### config.mk
export PLATFORM = ihp-sg13g2
export DESIGN_NAME = seg7_scan_scheduler_flat
export DESIGN_NICKNAME = d
export VERILOG_FILES = /design/src/rtl/seg7_scan_scheduler_if.sv /design/src/rtl/seg7_scan_scheduler.sv /design/src/flat_wrapper.sv
export SDC_FILE = /design/constraint.sdc
export NUM_CORES = 1
export LEC_CHECK = 0
export BUFFER_PORTS_ARGS = -buffer_cell sg13g2_buf_2
export CORE_ASPECT_RATIO = 0.75
export CORE_MARGIN = 25
export CORE_UTILIZATION = 35
export DETAILED_ROUTE_END_ITERATION = 8
export PLACE_DENSITY = 0.6
export SYNTH_ARGS = -nofsm -noshare
export SYNTH_HDL_FRONTEND = slang
export SYNTH_SLANG_ARGS = --single-unit
### constraint.sdc
create_clock -name clk -period 7.68 [get_ports clk]
set_clock_uncertainty 0.2 [all_clocks]
set_input_delay 1.152 -clock clk [delete_from_list [all_inputs] [get_ports clk]]
set_output_delay 1.152 -clock clk [all_outputs]
set_load 0.1 [all_outputs]
### src/rtl/seg7_scan_scheduler_if.sv
// Write/commit port of the 7-segment scan scheduler.
// The writer uses master; the scheduler uses slave.
interface seg7_scan_scheduler_if;
    logic       wr_valid;
    logic       wr_ready;
    logic [2:0] wr_addr;
    logic [3:0] wr_data;
    logic       wr_dp;
    logic       commit;
    logic       commit_pending;

    modport master (
        output wr_valid, wr_addr, wr_data, wr_dp, commit,
        input  wr_ready, commit_pending
    );

    modport slave (
        input  wr_valid, wr_addr, wr_data, wr_dp, commit,
        output wr_ready, commit_pending
    );
endinterface

### src/rtl/seg7_scan_scheduler.sv
// Multiplexed 8-digit active-low 7-segment driver.
// Uses a shadow/active digit store and inserts anode dead-time between digits.
module seg7_scan_scheduler #(
    parameter int unsigned NUM_DIGITS   = 8,
    parameter int unsigned SCAN_CYCLES  = 100000,
    parameter int unsigned BLANK_CYCLES = 1000
) (
    input  logic                  clk,
    input  logic                  reset,
    input  logic                  enable,
    input  logic                  lz_blank,
    seg7_scan_scheduler_if.slave  wr,
    output logic                  frame_done,
    output logic [6:0]            seg,
    output logic                  dp,
    output logic [7:0]            an
);
    localparam int unsigned CMAX = (SCAN_CYCLES > BLANK_CYCLES) ? SCAN_CYCLES : BLANK_CYCLES;
    localparam int unsigned CW   = $clog2(CMAX + 1);

    typedef enum logic [1:0] {IDLE, BLANK, DRIVE} state_t;

    state_t                         state_q, state_d;
    logic [2:0]                     idx_q, idx_d;
    logic [CW-1:0]                  cnt_q, cnt_d;
    logic [7:0]                     an_q, an_d;
    logic [6:0]                     seg_q, seg_d;
    logic                           dp_q, dp_d;
    logic                           fd_q, fd_d;
    logic                           pending_q, pending_d;
    logic [NUM_DIGITS-1:0][3:0]     sh_val_q, sh_val_d, act_val_q, act_val_d;
    logic [NUM_DIGITS-1:0]          sh_dp_q, sh_dp_d, act_dp_q, act_dp_d;
    logic [NUM_DIGITS-1:0]          lz_mask;
    logic                           last_drive, frame_end, apply, wr_fire;

    function automatic logic [6:0] hex7(input logic [3:0] v);
        case (v)
            4'h0: hex7 = 7'b1000000;
            4'h1: hex7 = 7'b1111001;
            4'h2: hex7 = 7'b0100100;
            4'h3: hex7 = 7'b0110000;
            4'h4: hex7 = 7'b0011001;
            4'h5: hex7 = 7'b0010010;
            4'h6: hex7 = 7'b0000010;
            4'h7: hex7 = 7'b1111000;
            4'h8: hex7 = 7'b0000000;
            4'h9: hex7 = 7'b0010000;
            4'hA: hex7 = 7'b0001000;
            4'hB: hex7 = 7'b0000011;
            4'hC: hex7 = 7'b1000110;
            4'hD: hex7 = 7'b0100001;
            4'hE: hex7 = 7'b0000110;
            default: hex7 = 7'b0001110;
        endcase
    endfunction

    // A digit is a leading zero when it and every digit above it are zero.
    always_comb begin
        logic lead;
        lead    = 1'b1;
        lz_mask = '0;
        for (int unsigned k = NUM_DIGITS; k > 0; k--) begin
            lead = lead & (act_val_q[k-1] == 4'd0);
            if (k > 1) lz_mask[k-1] = lead & lz_blank;
        end
    end

    always_comb begin
        last_drive = (state_q == DRIVE) && (cnt_q == CW'(SCAN_CYCLES - 1));
        frame_end  = last_drive && (idx_q == 3'(NUM_DIGITS - 1));
        apply      = pending_q && (frame_end || state_q == IDLE);
        wr_fire    = wr.wr_valid && !apply && ({29'd0, wr.wr_addr} < NUM_DIGITS);

        sh_val_d = sh_val_q;
        sh_dp_d  = sh_dp_q;
        if (wr_fire) begin
            sh_val_d[wr.wr_addr] = wr.wr_data;
            sh_dp_d[wr.wr_addr]  = wr.wr_dp;
        end
        act_val_d = apply ? sh_val_q : act_val_q;
        act_dp_d  = apply ? sh_dp_q  : act_dp_q;
        // A commit seen on the applying cycle re-arms for the next frame end.
        pending_d = apply ? wr.commit : (pending_q | wr.commit);

        state_d = state_q;
        idx_d   = idx_q;
        cnt_d   = cnt_q;
        an_d    = an_q;
        seg_d   = seg_q;
        dp_d    = dp_q;
        fd_d    = 1'b0;
        if (!enable) begin
            state_d = IDLE;
            idx_d   = '0;
            cnt_d   = '0;
            an_d    = '1;
            seg_d   = '1;
            dp_d    = 1'b1;
        end else begin
            case (state_q)
                IDLE: begin
                    state_d = BLANK;
                    idx_d   = '0;
                    cnt_d   = '0;
                    an_d    = '1;
                    seg_d   = '1;
                    dp_d    = 1'b1;
                end
                BLANK: begin
                    if (cnt_q == CW'(BLANK_CYCLES - 1)) begin
                        state_d = DRIVE;
                        cnt_d   = '0;
                        an_d    = ~(8'd1 << idx_q);
                        seg_d   = lz_mask[idx_q] ? 7'h7F : hex7(act_val_q[idx_q]);
                        dp_d    = ~act_dp_q[idx_q];
                    end else begin
                        cnt_d = cnt_q + CW'(1);
                    end
                end
                DRIVE: begin
                    if (last_drive) begin
                        state_d = BLANK;
                        cnt_d   = '0;
                        an_d    = '1;
                        seg_d   = '1;
                        dp_d    = 1'b1;
                        if (frame_end) begin
                            idx_d = '0;
                            fd_d  = 1'b1;
                        end else begin
                            idx_d = idx_q + 3'd1;
                        end
                    end else begin
                        cnt_d = cnt_q + CW'(1);
                    end
                end
                default: state_d = IDLE;
            endcase
        end
    end

    always_ff @(posedge clk or posedge reset) begin
        if (reset) begin
            state_q   <= IDLE;
            idx_q     <= '0;
            cnt_q     <= '0;
            an_q      <= '1;
            seg_q     <= '1;
            dp_q      <= 1'b1;
            fd_q      <= 1'b0;
            pending_q <= 1'b0;
            sh_val_q  <= '0;
            sh_dp_q   <= '0;
            act_val_q <= '0;
            act_dp_q  <= '0;
        end else begin
            state_q   <= state_d;
            idx_q     <= idx_d;
            cnt_q     <= cnt_d;
            an_q      <= an_d;
            seg_q     <= seg_d;
            dp_q      <= dp_d;
            fd_q      <= fd_d;
            pending_q <= pending_d;
            sh_val_q  <= sh_val_d;
            sh_dp_q   <= sh_dp_d;
            act_val_q <= act_val_d;
            act_dp_q  <= act_dp_d;
        end
    end

    assign wr.wr_ready       = ~apply;
    assign wr.commit_pending = pending_q;
    assign frame_done        = fd_q;
    assign seg               = seg_q;
    assign dp                = dp_q;
    assign an                = an_q;
endmodule

### src/flat_wrapper.sv
// flat-port wrapper written by rule: the top's interface ports become plain ports
module seg7_scan_scheduler_flat 
#(
    parameter int unsigned NUM_DIGITS   = 8,
    parameter int unsigned SCAN_CYCLES  = 100000,
    parameter int unsigned BLANK_CYCLES = 1000
)
  (clk, reset, enable, lz_blank, frame_done, seg, dp, an, wr_wr_valid, wr_wr_addr, wr_wr_data, wr_wr_dp, wr_commit, wr_wr_ready, wr_commit_pending);
  seg7_scan_scheduler_if wr_i ();
  input  logic clk;
  input  logic reset;
  input  logic enable;
  input  logic lz_blank;
  output logic frame_done;
  output logic [6:0] seg;
  output logic dp;
  output logic [7:0] an;
  input wire logic [$bits(wr_i.wr_valid)-1:0] wr_wr_valid;
  input wire logic [$bits(wr_i.wr_addr)-1:0] wr_wr_addr;
  input wire logic [$bits(wr_i.wr_data)-1:0] wr_wr_data;
  input wire logic [$bits(wr_i.wr_dp)-1:0] wr_wr_dp;
  input wire logic [$bits(wr_i.commit)-1:0] wr_commit;
  output wire logic [$bits(wr_i.wr_ready)-1:0] wr_wr_ready;
  output wire logic [$bits(wr_i.commit_pending)-1:0] wr_commit_pending;
  assign wr_i.wr_valid = wr_wr_valid;
  assign wr_i.wr_addr = wr_wr_addr;
  assign wr_i.wr_data = wr_wr_data;
  assign wr_i.wr_dp = wr_wr_dp;
  assign wr_i.commit = wr_commit;
  assign wr_wr_ready = wr_i.wr_ready;
  assign wr_commit_pending = wr_i.commit_pending;
  seg7_scan_scheduler #(.NUM_DIGITS(NUM_DIGITS), .SCAN_CYCLES(SCAN_CYCLES), .BLANK_CYCLES(BLANK_CYCLES)) u_core (.clk(clk), .reset(reset), .enable(enable), .lz_blank(lz_blank), .wr(wr_i), .frame_done(frame_done), .seg(seg), .dp(dp), .an(an));
endmodule
### ihp-sg13g2_excerpts/config.mk
# From ihp-sg13g2/config.mk (excerpt)
# A value set with ?= is a default, which the design's own settings replace.
export DONT_USE_CELLS += \
sg13g2_lgcp_1 \
sg13g2_sighold \
sg13g2_slgcp_1 \
sg13g2_dfrbp_2
export IO_PLACER_V ?= Metal2
export IO_PLACER_H ?= Metal3
export MIN_ROUTING_LAYER    ?= Metal2
export MAX_ROUTING_LAYER    ?= Metal5
### ihp-sg13g2_excerpts/tech.lef
# From ihp-sg13g2/lef/sg13g2_tech.lef (excerpt)
LAYER Metal1
  TYPE ROUTING ;
  DIRECTION HORIZONTAL ;
  PITCH 0.42 ;
  WIDTH 0.16 ;
END Metal1
LAYER Metal2
  TYPE ROUTING ;
  DIRECTION VERTICAL ;
  PITCH 0.48 ;
  WIDTH 0.20 ;
END Metal2
LAYER Metal3
  TYPE ROUTING ;
  DIRECTION HORIZONTAL ;
  PITCH 0.42 ;
  WIDTH 0.20 ;
END Metal3
LAYER Metal4
  TYPE ROUTING ;
  DIRECTION VERTICAL ;
  PITCH 0.48 ;
  WIDTH 0.20 ;
END Metal4
LAYER Metal5
  TYPE ROUTING ;
  DIRECTION HORIZONTAL ;
  PITCH 0.42 ;
  WIDTH 0.20 ;
END Metal5
# From ihp-sg13g2/lef/sg13g2_stdcell.lef (excerpt)
SITE CoreSite
  CLASS CORE ;
  SIZE 0.48 BY 3.78 ;
END CoreSite
### ihp-sg13g2_excerpts/setRC.tcl
# From ihp-sg13g2/setRC.tcl (excerpt)
# Resistance in kohm and capacitance in pF, per um of wire. Final timing uses extracted values instead.
set_layer_rc -layer Metal2 -resistance 2.53519E-03 -capacitance 1.69121E-04
set_layer_rc -layer Metal3 -resistance 1.54329E-03 -capacitance 1.82832E-04
set_layer_rc -layer Metal4 -resistance 6.31424E-04 -capacitance 1.66454E-04
set_layer_rc -layer Metal5 -resistance 6.84051E-04 -capacitance 8.57431E-05
set_wire_rc -signal -resistance 2.07259E-03 -capacitance 1.73072E-04
set_wire_rc -clock -resistance 2.48603E-03 -capacitance 1.44812E-04
### ihp-sg13g2_excerpts/cells.lib
/* An excerpt, not the whole library; the values are those that the flow read. It holds, for a
   selection of cell families, the type with the most instances after synthesis of run 1. Some cells
   of the worst setup path after layout of run 1 are included. Delay tables are given for some arcs
   of that path. Of an arc's conditions, only those that set its delay on the path are kept. The
   other tables are samples, cut to their first index points. Other cells, attributes and tables are
   omitted. */
/* ihp-sg13g2/lib/sg13g2_stdcell_typ_1p20V_25C.lib */
library (sg13g2_stdcell_typ_1p20V_25C) {
  delay_model : table_lookup;
  capacitive_load_unit (1,pf);
  leakage_power_unit : "1pW";
  time_unit : "1ns";
  voltage_unit : "1V";
  nom_temperature : 25;
  nom_voltage : 1.2;
  operating_conditions (sg13g2_stdcell_typ_1p20V_25C) {
    process : 1;
    temperature : 25;
    voltage : 1.2;
  }
  lu_table_template (TIMING_DELAY_7x7ds1) {
    variable_1 : input_net_transition;
    variable_2 : total_output_net_capacitance;
  }
  power_lut_template (passive_POWER_7x1ds1) {
    variable_1 : input_transition_time;
  }
  cell (sg13g2_a21o_2) {
    area : 14.5152;
    pin (X) {
      direction : "output";
      function : "((A1*A2)+B1)";
      timing () {
        related_pin : "B1";
        timing_sense : positive_unate;
        timing_type : combinational;
        when : "(A1 * !A2)";
        cell_rise (TIMING_DELAY_7x7ds1) {
          index_1 ("0.0186, 0.0966, 0.174, 0.3294, 0.6408, 1.263, 2.5074");
          index_2 ("0.001, 0.0468, 0.078, 0.1296, 0.216, 0.36, 0.6");
          values ( \
            "0.0559497, 0.12724, 0.17081, 0.242175, 0.36196, 0.560816, 0.892593", \
            "0.0929691, 0.166065, 0.209562, 0.281141, 0.400751, 0.600104, 0.931839", \
            "0.116477, 0.192599, 0.236003, 0.307683, 0.427082, 0.626309, 0.957979", \
            "0.149992, 0.231848, 0.275204, 0.346753, 0.466108, 0.665143, 0.996747", \
            "0.194783, 0.289152, 0.332659, 0.402665, 0.522355, 0.72104, 1.05255", \
            "0.253014, 0.365763, 0.410453, 0.481273, 0.60012, 0.798802, 1.12994", \
            "0.320833, 0.45917, 0.509828, 0.582856, 0.70126, 0.899813, 1.23009" \
          );
        }
      }
    }
    pin (A1) {
      direction : "input";
      capacitance : 0.00289873;
    }
    pin (A2) {
      direction : "input";
      capacitance : 0.00289238;
    }
    pin (B1) {
      direction : "input";
      capacitance : 0.00274853;
    }
  }
  cell (sg13g2_and3_1) {
    area : 12.7008;
    pin (X) {
      direction : "output";
      function : "(A*B*C)";
      timing () {
        related_pin : "A";
        timing_sense : positive_unate;
        timing_type : combinational;
        cell_rise (TIMING_DELAY_7x7ds1) {
          index_1 ("0.0186, 0.0966, 0.174, 0.3294, 0.6408, 1.263, 2.5074");
          index_2 ("0.001, 0.0234, 0.039, 0.0648, 0.108, 0.18, 0.3");
          values ( \
            "0.0899004, 0.165508, 0.209471, 0.281288, 0.400776, 0.599982, 0.93139", \
            "0.1217, 0.197818, 0.242069, 0.313883, 0.43344, 0.632438, 0.963896", \
            "0.144849, 0.222502, 0.266775, 0.338806, 0.458543, 0.657591, 0.989024", \
            "0.178454, 0.258423, 0.302779, 0.374426, 0.494357, 0.693771, 1.02473", \
            "0.226037, 0.313478, 0.357944, 0.429448, 0.548757, 0.747438, 1.07902", \
            "0.290366, 0.391842, 0.437284, 0.509197, 0.628273, 0.826591, 1.15729", \
            "0.379862, 0.503933, 0.553789, 0.627627, 0.746553, 0.945485, 1.27672" \
          );
        }
      }
    }
    pin (A) {
      direction : "input";
      capacitance : 0.00253572;
    }
    pin (B) {
      direction : "input";
      capacitance : 0.00251441;
    }
    pin (C) {
      direction : "input";
      capacitance : 0.00252248;
    }
  }
  cell (sg13g2_dfrbpq_1) {
    area : 48.9888;
    cell_leakage_power : 510.516;
    pin (Q) {
      direction : "output";
      function : "IQ";
    }
    pin (CLK) {
      direction : "input";
      capacitance : 0.00276968;
      internal_power () {
        rise_power (passive_POWER_7x1ds1) {
          index_1 ("0.0186, 0.0966, 0.174");
          values ( \
            "0.0110468, 0.0106605, 0.0106869" \
          );
        }
      }
    }
    pin (D) {
      direction : "input";
      capacitance : 0.00141962;
    }
    pin (RESET_B) {
      direction : "input";
      capacitance : 0.00508666;
    }
    ff (IQ,IQN) {
      clear : "RESET_B'";
      clocked_on : "CLK";
      next_state : "D";
    }
  }
  cell (sg13g2_inv_1) {
    area : 5.4432;
    cell_leakage_power : 63.0032;
    pin (Y) {
      direction : "output";
      function : "!(A)";
    }
    pin (A) {
      direction : "input";
      capacitance : 0.00286745;
    }
  }
  cell (sg13g2_mux2_1) {
    area : 18.144;
    cell_leakage_power : 246.339;
    pin (X) {
      direction : "output";
      function : "(!S*A0)+(S*A1)";
    }
    pin (A0) {
      direction : "input";
      capacitance : 0.00278055;
    }
    pin (A1) {
      direction : "input";
      capacitance : 0.00288461;
    }
    pin (S) {
      direction : "input";
      capacitance : 0.00505031;
    }
  }
  cell (sg13g2_nor4_2) {
    area : 21.7728;
    pin (Y) {
      direction : "output";
      function : "!(A+B+C+D)";
      timing () {
        related_pin : "A";
        timing_sense : negative_unate;
        timing_type : combinational;
        cell_rise (TIMING_DELAY_7x7ds1) {
          index_1 ("0.0186, 0.0966, 0.174, 0.3294, 0.6408, 1.263, 2.5074");
          index_2 ("0.001, 0.0468, 0.078, 0.1296, 0.216, 0.36, 0.6");
          values ( \
            "0.111204, 0.386114, 0.570494, 0.875226, 1.38517, 2.23498, 3.65122", \
            "0.13666, 0.41212, 0.597162, 0.9026, 1.41326, 2.26325, 3.67965", \
            "0.153314, 0.431654, 0.616906, 0.92241, 1.43355, 2.28362, 3.69974", \
            "0.175937, 0.465974, 0.651832, 0.95763, 1.47227, 2.31937, 3.73643", \
            "0.202236, 0.523651, 0.715443, 1.02435, 1.53574, 2.3867, 3.80406", \
            "0.226634, 0.61119, 0.819002, 1.14323, 1.66535, 2.51877, 3.93516", \
            "0.251214, 0.738489, 0.981652, 1.3404, 1.89618, 2.77534, 4.20275" \
          );
        }
      }
    }
    pin (A) {
      direction : "input";
      capacitance : 0.00575888;
    }
    pin (B) {
      direction : "input";
      capacitance : 0.00571716;
    }
    pin (C) {
      direction : "input";
      capacitance : 0.00567206;
    }
    pin (D) {
      direction : "input";
      capacitance : 0.00553397;
    }
  }
}
### Cells and area after synthesis of run 1, for the excerpt's cell types

Cells by type:

| cell type | count | area (µm²) |
|---|---|---|
| dfrbpq_1 | 120 | 5878.7 |
| mux2_1 | 88 | 1596.7 |
| inv_1 | 26 | 141.5 |
| nor4_2 | 6 | 130.6 |
| a21o_2 | 1 | 14.5 |
| and3_1 | 1 | 12.7 |
| types not in the excerpt (29) | 258 | 2913.9 |
| all cells | 500 | 10688.6 |

### Worst setup path after layout of run 1, arc by arc

Extracted parasitics: loads include the wires, and delays are computed at the effective capacitance, not at the whole load.

| launch | value |
|---|---|
| path kind | reg2out |
| clock arrival at the launching flip-flop | 0.3639 ns |

Arc by arc:

| cell type | timing arc | transitions | input wire delay (ns) | input slew (ns) | fanout | load (pF) | cell delay (ns) |
|---|---|---|---|---|---|---|---|
| dfrbpq_1 | CLK to Q | rise to rise | 0.0000 | 0.0239 | 6 | 0.0261 | 0.2313 |
| and3_1 | A to X | rise to rise | 0.0004 | 0.1116 | 7 | 0.0317 | 0.2258 |
| nand2_2 | A to Y | rise to fall | 0.0004 | 0.1392 | 7 | 0.0364 | 0.1588 |
| nor4_2 | A to Y | fall to rise | 0.0002 | 0.1376 | 1 | 0.0060 | 0.1760 |
| a21o_2 | B1 to X | rise to rise | 0.0001 | 0.1225 | 2 | 0.0194 | 0.1304 |
| inv_1 | A to Y | rise to fall | 0.0007 | 0.0560 | 1 | 0.0035 | 0.0366 |
| buf_2 | A to X | fall to fall | 0.0000 | 0.0239 | 1 | 0.1064 | 0.1895 |

| at the end point | value |
|---|---|
| arrival | 1.5173 ns |
| data required time | 6.3280 ns |
| setup slack | 4.8107 ns |

==> flow_metrics.tcl, run 1 <==
set metrics [dict create \
    synth.cell_area_um2 10690 \
    antenna_left 0 \
    cts_buffers 49 \
    path_cells "and3_1 > nand2_2 > nor4_2 > a21o_2 > inv_1 > buf_2" \
    die_w_um 251.8 \
    dp_slack_ns 4.790 \
    instances_no_fill 587 \
    cts-resized-gates 0 \
    fmax_ghz 0.3485 \
    p_int_mw 1.745 \
    hold_buffers 0 \
    relSlewSlack_pct 81.85 \
    fin_setup_tns_ns 0 \
    nNetsFinal 595 \
    crit_start "u_core.cnt_q[0]" \
    synth_cells 500 \
    timing.final.crit_period_ns 2.869 \
    combPwrFrac_pct 9.9 \
    irDropWorstVdd_v 0.002634 \
    synth_area_per_cell_um2 21.38 \
    clkTransAtPathRegs_ns 0.02 \
    cp-start-kind "flip-flop" \
    route.metal4.wl_um 228 \
    reg2reg_from "u_core.cnt_q[0]" \
    pwr-share-seq_pct 50.1 \
    maxCapViolations 0 \
    p_leak_nw 1171 \
    status "complete, but fails checks" \
    num_rows 39 \
    dr.pass1.iters 4 \
    gr-total-overflow 0 \
    dp_hpwl_um 13910 \
    area_delta_synth_final_pct 15.34 \
    dp_cells 530 \
    report.final.slew_viol_count 0 \
    tightest_slew_ns 0.4551 \
    start_util_pct 36.05 \
    wl_metal3_um 9153 \
    switching_share_pct 18.82 \
    routed-via-count 3944 \
    switchingPower_uw 404.8 \
    arrival_ns 1.52 \
    fin_ws_ns 4.811 \
    hold_violations 0 \
    ys_types 35 \
    setup_viol 0 \
    final.period_utilization_pct 37.36 \
    die_area_um2 50700 \
    clk_latency_ns 0.36 \
    fp.dieH_um 201.3 \
    violations "fanout limit" \
    cpMaxStageDelayCell "dfrbpq_1" \
    yosys_most_used_dff "dfrbpq_1" \
    crit_type "reg2out" \
    antenna_found_initial 0 \
    grt_max_degree 17 \
    min_path_cells 2 \
    ys_seq_elements 120 \
    routed_wirelength_um 19070 \
    total_power_mw 2.151 \
    r2r_setup_slack_ns 5.25 \
    antennaDiodeCount 0 \
    hp-class "reg2reg" \
    end_kind "primary output" \
    drive_above_1_share_pct 15.67 \
    cp_slowest_stage_delay_ns 0.23 \
    io_buffers 32 \
    routabilityCongestion 0.4680 \
    power_density_nw_per_um2 174.5 \
    tap_cells 0 \
    routedLengthmetal2_um 9684 \
    rsz0062_at_grt "false" \
    pwr-share-clk_pct 40.0 \
    grt_pass1_vias 4314 \
    clock-sinks 120 \
    cp-endpoint "wr_wr_ready" \
    core_um2 29650 \
    synth_nets 514 \
    pin_count 33 \
    yosysWarnings 1 \
    postCtsSetupRepairBufs 0 \
    drtIter0Drc 144 \
    worstRegToRegCells 9 \
    grt_usage_pct 5.171 \
    reg2reg_to "u_core.act_val_q[5]" \
    cts_tree "built" \
    routedWlPerCell_um 32.48 \
    required_ns 6.33 \
    drv_fanout 1 \
    via_per_inst 6.719 \
    crit_fanout 7 \
    h-tree-depth 5 \
    root_buffer "buf_8" \
    synth_seq_area_share_pct 55.00 \
    drc_errors 0 \
    grt_pass1_wl_um 29870 \
    clk_path_buf_depth 3 \
    fillCellCount 1734 \
]
==> cells in the mapped netlist, types with 8 or more instances <==
cell | n | area [um^2]
o21ai_1 | 16 | 145.2
nor3_1 | 21 | 190.5
dfrbpq_1 | 120 | 5879
mux4_1 | 10 | 381.0
mux2_1 | 88 | 1597
and2_1 | 13 | 117.9
a21oi_1 | 14 | 127.0
xor2_1 | 8 | 116.1
nor2_1 | 22 | 159.7
nand3b_1 | 8 | 101.6
nand3_1 | 11 | 99.79
buf_1 | 14 | 101.6
a21o_1 | 11 | 139.7
buf_4 | 8 | 116.1
inv_1 | 26 | 141.5
buf_2 | 15 | 136.1
nor2b_1 | 10 | 90.72
nand2_1 | 23 | 166.9
==> flip-flops by register name (all words and copies together), names as in the netlist, 2 cells and up <==
register          count
u_core.sh_dp_q        8
u_core.an             8
u_core.cnt_q         17
u_core.state_q        2
u_core.idx_q          3
u_core.seg            7
u_core.act_val_q     32
u_core.act_dp_q       8
u_core.sh_val_q      32
==> final cells by class <==
class                   instances  area [um^2]  area share, %
clock buffers                  49         1504          12.20
flip-flops and latches        120         5879          47.68
multi-input cells             310         4166          33.79
repair buffers                 73        587.9          4.768
clock inverters                 8        43.55         0.3532
inverters                      27        148.8          1.207
==> cells by family (layout without fill, tap and decap cells) <==
| group | after synthesis | in the layout | synth area share, % |
|---|---|---|---|
| and+or+nand+nor | 149 | 149 | 13.66 |
| DFF | 120 | 120 | 55.00 |
| muxes | 98 | 98 | 18.50 |
| buffers and inverters | 70 | 157 | 6.026 |
| AOI/OAI and AO/OA | 48 | 48 | 4.770 |
| xor gates and xnor gates | 15 | 15 | 2.037 |
==> worst min-delay path by stage <==
| stage | from | endpoint | slack, ns |
|---|---|---|---|
| after floorplan | u_core.seg[1] | u_core.seg[1] | 0.06 |
| after global placement | u_core.seg[1] | u_core.seg[1] | 0.08 |
| after detailed placement | u_core.seg[1] | u_core.seg[1] | 0.09 |
| after CTS | u_core.seg[1] | u_core.seg[1] | 0.11 |
| after global routing | u_core.seg[1] | u_core.seg[1] | 0.12 |
| final | u_core.seg[1] | u_core.seg[1] | 0.10 |
==> critical path: cells and delay by family, from the launching register on <==
family / cells / cell delay [ns]
AO/OA/AOI/OAI: 1 / 0.13
flip-flops: 1 / 0.23
buffers and inverters: 2 / 0.23
AND/OR/NAND/NOR: 3 / 0.57
==> metrics by stage <==
step / area (um^2) / hold slack, ns / util, %
after floorplan: 10690 / 0.06225 / -
after global placement: 10780 / 0.07669 / 36.36
after detailed placement: 10780 / 0.08698 / 36.36
after CTS: 12330 / 0.1053 / 41.58
after global routing: 12330 / 0.1216 / 41.58
final: 12330 / 0.1023 / 41.58
==> layout by cell type (no fill, tap or decap), drive strengths merged <==
cell type  count
a21o          12
a21oi         14
a221oi         5
a22oi          1
and2          13
and3           1
and4           1
buf          122
dfrbpq       120
inv           35
mux2          88
mux4          10
nand2         24
nand2b         6
nand3         11
nand3b         8
nand4          7
nor2          22
nor2b         10
nor3          23
nor4          13
o21ai         16
or2            3
or3            2
or4            5
xnor2          7
xor2           8
==> routing by layer <==
metal / share of wire, % / global-route usage (%)
Metal5: 0 / 0
Metal3: 48 / 9.029
Metal2: 51 / 11.95
Metal4: 1.2 / 0
==> power groups by stage <==
stage / Combinational, mW / Clock [mW] / Sequential, mW
after floorplan: 0.177 / 0 / 1.06
after global placement: 0.206 / 0 / 1.08
after detailed placement: 0.210 / 0 / 1.08
after CTS: 0.213 / 0.867 / 1.08
after global routing: 0.230 / 0.900 / 1.09
final: 0.212 / 0.861 / 1.08
Power figures use the tool's default switching activity.
==> run 2: changes to the inputs <==
--- a/config.mk
+++ b/config.mk
@@ -5,12 +5,13 @@
 export SDC_FILE = /design/constraint.sdc
 export NUM_CORES = 1
 export LEC_CHECK = 0
+export ABC_AREA = 1
 export BUFFER_PORTS_ARGS = -buffer_cell sg13g2_buf_2
 export CORE_ASPECT_RATIO = 0.75
 export CORE_MARGIN = 25
 export CORE_UTILIZATION = 35
 export DETAILED_ROUTE_END_ITERATION = 8
-export PLACE_DENSITY = 0.6
+export PLACE_DENSITY = 0.62
 export SYNTH_ARGS = -nofsm -noshare
 export SYNTH_HDL_FRONTEND = slang
 export SYNTH_SLANG_ARGS = --single-unit
==> constraint.sdc (replaced) <==
create_clock -name clk -period 2.37 [get_ports clk]
set_clock_uncertainty 0.2 [all_clocks]
set_input_delay 0.3555 -clock clk [delete_from_list [all_inputs] [get_ports clk]]
set_output_delay 0.3555 -clock clk [all_outputs]
set_load 0.1 [all_outputs]
==> flow_metrics.tcl, run 2 <==
set metrics [dict create \
    grt_max_degree 17 \
    die_area_um2 51030 \
    power_density_nw_per_um2 691.9 \
    timing.final.crit_period_ns 2.088 \
    synth.cell_area_um2 10780 \
    final_common_cell "nand2_1" \
    yosys_most_used_dff "dfrbpq_1" \
    yosys-top-cells-count "nand2_1, dfrbpq_1, nor2_1" \
    tap_cells 0 \
    final_area_um2 12590 \
    worstRegToRegCells 9 \
    route.metal4.wl_um 202 \
    reg2reg_from "u_core.idx_q[1]" \
    drc_errors 0 \
    crit_type "reg2out" \
    clkTransAtPathRegs_ns 0.02 \
    gr-total-overflow 0 \
    routedLengthmetal2_um 8866 \
    yosysWarnings 1 \
    layout_common_cells "nand2_1, dfrbpq_1, nor2_1, inv_1, buf_1" \
    routed-via-count 4666 \
    drtIter0Drc 158 \
    top_regs "u_core.act_val_q (32), u_core.sh_val_q (32), u_core.cnt_q (17)" \
    maxCapViolations 0 \
    clock-sinks 120 \
    cts_buffers 49 \
    nNetsFinal 806 \
    pin_count 33 \
    yosysMostFrequentCell "nand2_1" \
    irDropWorstVdd_v 0.008805 \
    start_util_pct 36.18 \
    placed_area_um2 11000 \
    synth_nets 706 \
    relSlewSlack_pct 83.63 \
    synth_top_area_share_pct 54.54 \
    final.period_utilization_pct 88.11 \
    reg2reg_to "u_core.act_dp_q[4]" \
    required_ns 1.81 \
    dr.pass1.iters 4 \
    grt_pass1_wl_um 31920 \
    wl_metal3_um 10950 \
    whs_ns 0.02882 \
    violations "fanout limit" \
    h-tree-depth 5 \
    area_delta_synth_final_pct 16.76 \
    status "complete, but fails checks" \
    fmax_ghz 0.4789 \
    synth_cells 692 \
    routed_wirelength_um 20030 \
    grt_pass1_vias 4986 \
    dp_slack_ns 0.4172 \
    ys_seq_elements 120 \
    rsz0062_at_grt "false" \
    end_kind "primary output" \
    cts_tree "built" \
    report.final.slew_viol_count 0 \
    routedWlPerCell_um 25.10 \
    setup_viol 0 \
    antenna_found_initial 0 \
    cp-endpoint "wr_wr_ready" \
    crit_fanout 7 \
    synth_seq_area_share_pct 54.54 \
    synth_area_per_cell_um2 15.58 \
    drv_fanout 1 \
    routabilityCongestion 0.4818 \
    ys_types 28 \
    drive_above_1_share_pct 14.41 \
    fp.dieH_um 202.0 \
    die_w_um 252.6 \
    fin_setup_tns_ns 0 \
    cp-start-kind "flip-flop" \
    core_um2 29790 \
    total_power_mw 8.709 \
    root_buffer "buf_8" \
    antenna_left 0 \
    r2r_setup_slack_ns 0.44 \
    clk_path_buf_depth 3 \
    clk_latency_ns 0.37 \
    arrival_ns 1.53 \
    fillCellCount 1818 \
    fin_ws_ns 0.2818 \
    yosysTopAreaCell "dfrbpq_1" \
    synth.area.top_cells "dfrbpq_1, nand2_1, nor2_1" \
    p_leak_nw 1150 \
    crit_start "u_core.idx_q[1]" \
    via_per_inst 5.847 \
    tightest_slew_ns 0.4104 \
    dp_hpwl_um 15000 \
    antennaDiodeCount 0 \
    grt_usage_pct 5.304 \
    hold_violations 0 \
    num_rows 39 \
    io_buffers 32 \
    hp-class "in2reg" \
]
## run 2: changes by cell type in the layout (fill, tap and decap cells not counted), sizes merged, moves of 10 or more
cell	change
nand2	+187
nor2	+69
mux2	-65
inv	+39
a21oi	+18
nand3	+14
nor4	-12
a21o	-11
and2	-10
mux4	-10
## run 2: cell type report
class | instances | area (um^2) | share of cell area (%)
Multi-Input combinational cell | 480 | 4164 | 33.08
Timing Repair Buffer | 75 | 620.5 | 4.930
Inverter | 66 | 375.6 | 2.984
Sequential cell | 120 | 5879 | 46.71
Clock inverter | 8 | 43.55 | 0.3460
Clock buffer | 49 | 1504 | 11.95
## run 2: how the worst min path moves through the flow
stage / endpoint / startpoint / cells past startpoint / slack (ns)
finish: u_core.sh_val_q[2] / wr_wr_data[2] / 3 / 0.03
global route: u_core.sh_val_q[18] / wr_wr_data[2] / 3 / 0.02
CTS: u_core.sh_dp_q[4] / wr_wr_dp / 3 / 0.008
detailed placement: u_core.act_val_q[3] / u_core.act_val_q[3] / 2 / 0.08
global placement: u_core.act_val_q[3] / u_core.act_val_q[3] / 2 / 0.08
floorplan: u_core.act_val_q[3] / u_core.act_val_q[3] / 2 / 0.07
## run 2: cell families after synthesis
logic type             Yosys count  synth area share, %
and+or+nand+nor                396                29.46
AOI/OAI and AO/OA               61                5.299
buffers and inverters           92                6.834
muxes                           23                3.872
DFF                            120                54.54
## run 2: layer usage
metal   share of wire [%]  global-route usage, %
Metal4                1.0                0.04154
Metal2                 44                  10.82
Metal3                 55                  10.34
Metal5              0.015                      0
## run 2: what timing repair did
action,4_1_cts,5_1_grt
resized for setup,0,0
setup endpoints to repair,0,1
hold buffers,2,0
endpoints found under the hold margin,3,0
setup buffers,0,1
## run 2: where the power goes
| part | internal (mW) | switching [mW] |
|---|---|---|
| Clock | 2.01 | 0.788 |
| Sequential | 3.81 | 0.305 |
| Combinational | 0.662 | 1.14 |
## run 2: metrics by stage
| step | instances | utilization (%) |
|---|---|---|
| after floorplan | 692 | - |
| after global placement | 738 | 36.92 |
| after detailed placement | 738 | 36.92 |
| after CTS | 797 | 42.23 |
| after global routing | 798 | 42.25 |
| final | 798 | 42.25 |
## run 2: worst max-delay path: stages (launching register included)
cell      delay [ns]
dfrbpq_1        0.24
nand2_2         0.18
nor2_2          0.10
nand4_1         0.16
nand2_1         0.07
nand3_1         0.16
buf_2           0.25
==> run 3: changes to the inputs <==
--- a/config.mk
+++ b/config.mk
@@ -12,6 +12,7 @@
 export CORE_UTILIZATION = 35
 export DETAILED_ROUTE_END_ITERATION = 8
 export PLACE_DENSITY = 0.62
+export RECOVER_POWER = 25
 export SYNTH_ARGS = -nofsm -noshare
 export SYNTH_HDL_FRONTEND = slang
 export SYNTH_SLANG_ARGS = --single-unit
==> flow_metrics.tcl, run 3 (synthesis gave the netlist of run 2 again) <==
set metrics [dict create \
    status "complete, but fails checks" \
    violations "fanout limit" \
    routedLengthmetal2_um 8866 \
    irDropWorstVdd_v 0.008805 \
    nNetsFinal 806 \
    r2r_setup_slack_ns 0.44 \
    crit_fanout 7 \
    tap_cells 0 \
    power_density_nw_per_um2 692.0 \
    crit_type "reg2out" \
    min_to "u_core.sh_val_q[2]" \
    clk_path_buf_depth 3 \
    required_ns 1.81 \
    routedWlPerCell_um 25.10 \
    cpMaxStageDelayCell "buf_2" \
    setup_viol 0 \
    antennaDiodeCount 0 \
    core_um2 29790 \
    fp.dieH_um 202.0 \
    fin_ws_ns 0.2818 \
    route.metal4.wl_um 202 \
    maxCapViolations 0 \
    cp-start-kind "flip-flop" \
    timing.final.crit_period_ns 2.088 \
    dr.pass1.iters 4 \
    top_layer "Metal5" \
    area_delta_synth_final_pct 16.75 \
    hold_violations 0 \
    final_common_cell "nand2_1" \
    antenna_left 0 \
    cp_top_family "simple AND/OR/NAND/NOR gates" \
    rsz0062_at_grt "false" \
    root_buffer "buf_8" \
    via_per_inst 5.847 \
    gr-total-overflow 0 \
    p_leak_nw 1150 \
    reg2reg_to "u_core.act_dp_q[4]" \
    drive_above_1_share_pct 14.29 \
    cts-resized-gates 0 \
    min_path_cells 3 \
    tightest_slew_ns 0.4104 \
    arrival_ns 1.53 \
    grt_pass1_wl_um 31920 \
    hp-class "in2reg" \
    fin_setup_tns_ns 0 \
    min_from "wr_wr_data[2]" \
    drv_fanout 1 \
    clkTransAtPathRegs_ns 0.02 \
    start_util_pct 36.18 \
    die_area_um2 51030 \
    cts_buffers 49 \
    worstRegToRegCells 9 \
    pin_count 33 \
    layout_common_cells "nand2_1, dfrbpq_1, nor2_1, inv_1, buf_1" \
    final.period_utilization_pct 88.11 \
    die_w_um 252.6 \
    report.final.slew_viol_count 0 \
    wl_metal3_um 10950 \
    num_rows 39 \
    clock-sinks 120 \
    cp_slowest_stage_delay_ns 0.25 \
    reg2reg_from "u_core.idx_q[1]" \
    relSlewSlack_pct 83.63 \
    dp_hpwl_um 15000 \
    grt_max_degree 17 \
    path_buf_inv 1 \
    io_buffers 32 \
    dp_slack_ns 0.4172 \
    end_kind "primary output" \
    path_cells "nand2_2 > nor2_2 > nand4_1 > nand2_1 > nand3_1 > buf_2" \
    cts_tree "built" \
    antenna_found_initial 0 \
    routabilityCongestion 0.4818 \
    drtIter0Drc 158 \
    drc_errors 0 \
    top_regs "u_core.act_val_q (32), u_core.sh_val_q (32), u_core.cnt_q (17)" \
    fmax_ghz 0.4789 \
    routed_wirelength_um 20030 \
    clk_latency_ns 0.37 \
    routed-via-count 4666 \
    h-tree-depth 5 \
    grt_usage_pct 5.304 \
    grt_pass1_vias 4986 \
]
-- run 3: cell types whose count changed in the layout (fill, tap and decap cells not counted) --
cell,delta
inv_1,+1
inv_2,-1
-- run 3: timing repair --
item,CTS,global route
hold buffers,2,0
endpoints found under the setup margin,0,1
setup buffers,0,1
hold endpoints to repair,3,0
-- run 3: worst max-delay path by stage --
stage,start,to,slack [ns],depth (start not counted)
floorplan,reset,u_core.act_dp_q[0],0.55,1
global placement,u_core.idx_q[0],u_core.act_dp_q[4],0.52,8
global route,u_core.idx_q[1],wr_wr_ready,0.11,6
CTS,u_core.idx_q[1],wr_wr_ready,0.08,6
finish,u_core.idx_q[1],wr_wr_ready,0.28,6
detailed placement,u_core.idx_q[1],u_core.act_dp_q[4],0.42,8
-- run 3: metal layers --
layer | up-vias | global-route usage (%)
Metal1 | 2509 | -
Metal2 | 2113 | 10.82
Metal3 | 42 | 10.34
Metal4 | 2 | 0.04154
Metal5 | - | 0
-- run 3: stage by stage --
step,power [mW],cells,instance area [um^2],util (%),hold WS (ns)
2_1_floorplan,5.558,692,10780,-,0.06674
3_3_place_gp,5.937,738,11000,36.92,0.08261
3_5_place_dp,5.950,738,11000,36.92,0.08235
4_1_cts,8.754,797,12580,42.23,0.008161
5_1_grt,9.139,798,12580,42.24,0.01692
6_report,8.708,798,12580,42.24,0.02882
-- run 3: final cells by class --
| cell class | instances | area, um^2 |
|---|---|---|
| clock inverter | 8 | 43.55 |
| inverter | 66 | 373.8 |
| timing repair buffer | 75 | 620.5 |
| clock buffer | 49 | 1504 |
| fill | 1817 | 17210 |
| multi-input combinational | 480 | 4164 |
| sequential | 120 | 5879 |
-- run 3: report_power, final --
part           internal (mW)  switching (mW)
clock                   2.01           0.788
combinational          0.662            1.14
sequential              3.81           0.305
-- run 3: worst reg2reg max path: stages, from the launching register on --
cell	delay (ns)
dfrbpq_1	0.24
nand2_2	0.18
nor2_2	0.10
nand4_1	0.16
nand2_1	0.07
nand3_1	0.16
buf_1	0.17
buf_1	0.17
buf_1	0.19
mux2_1	0.17
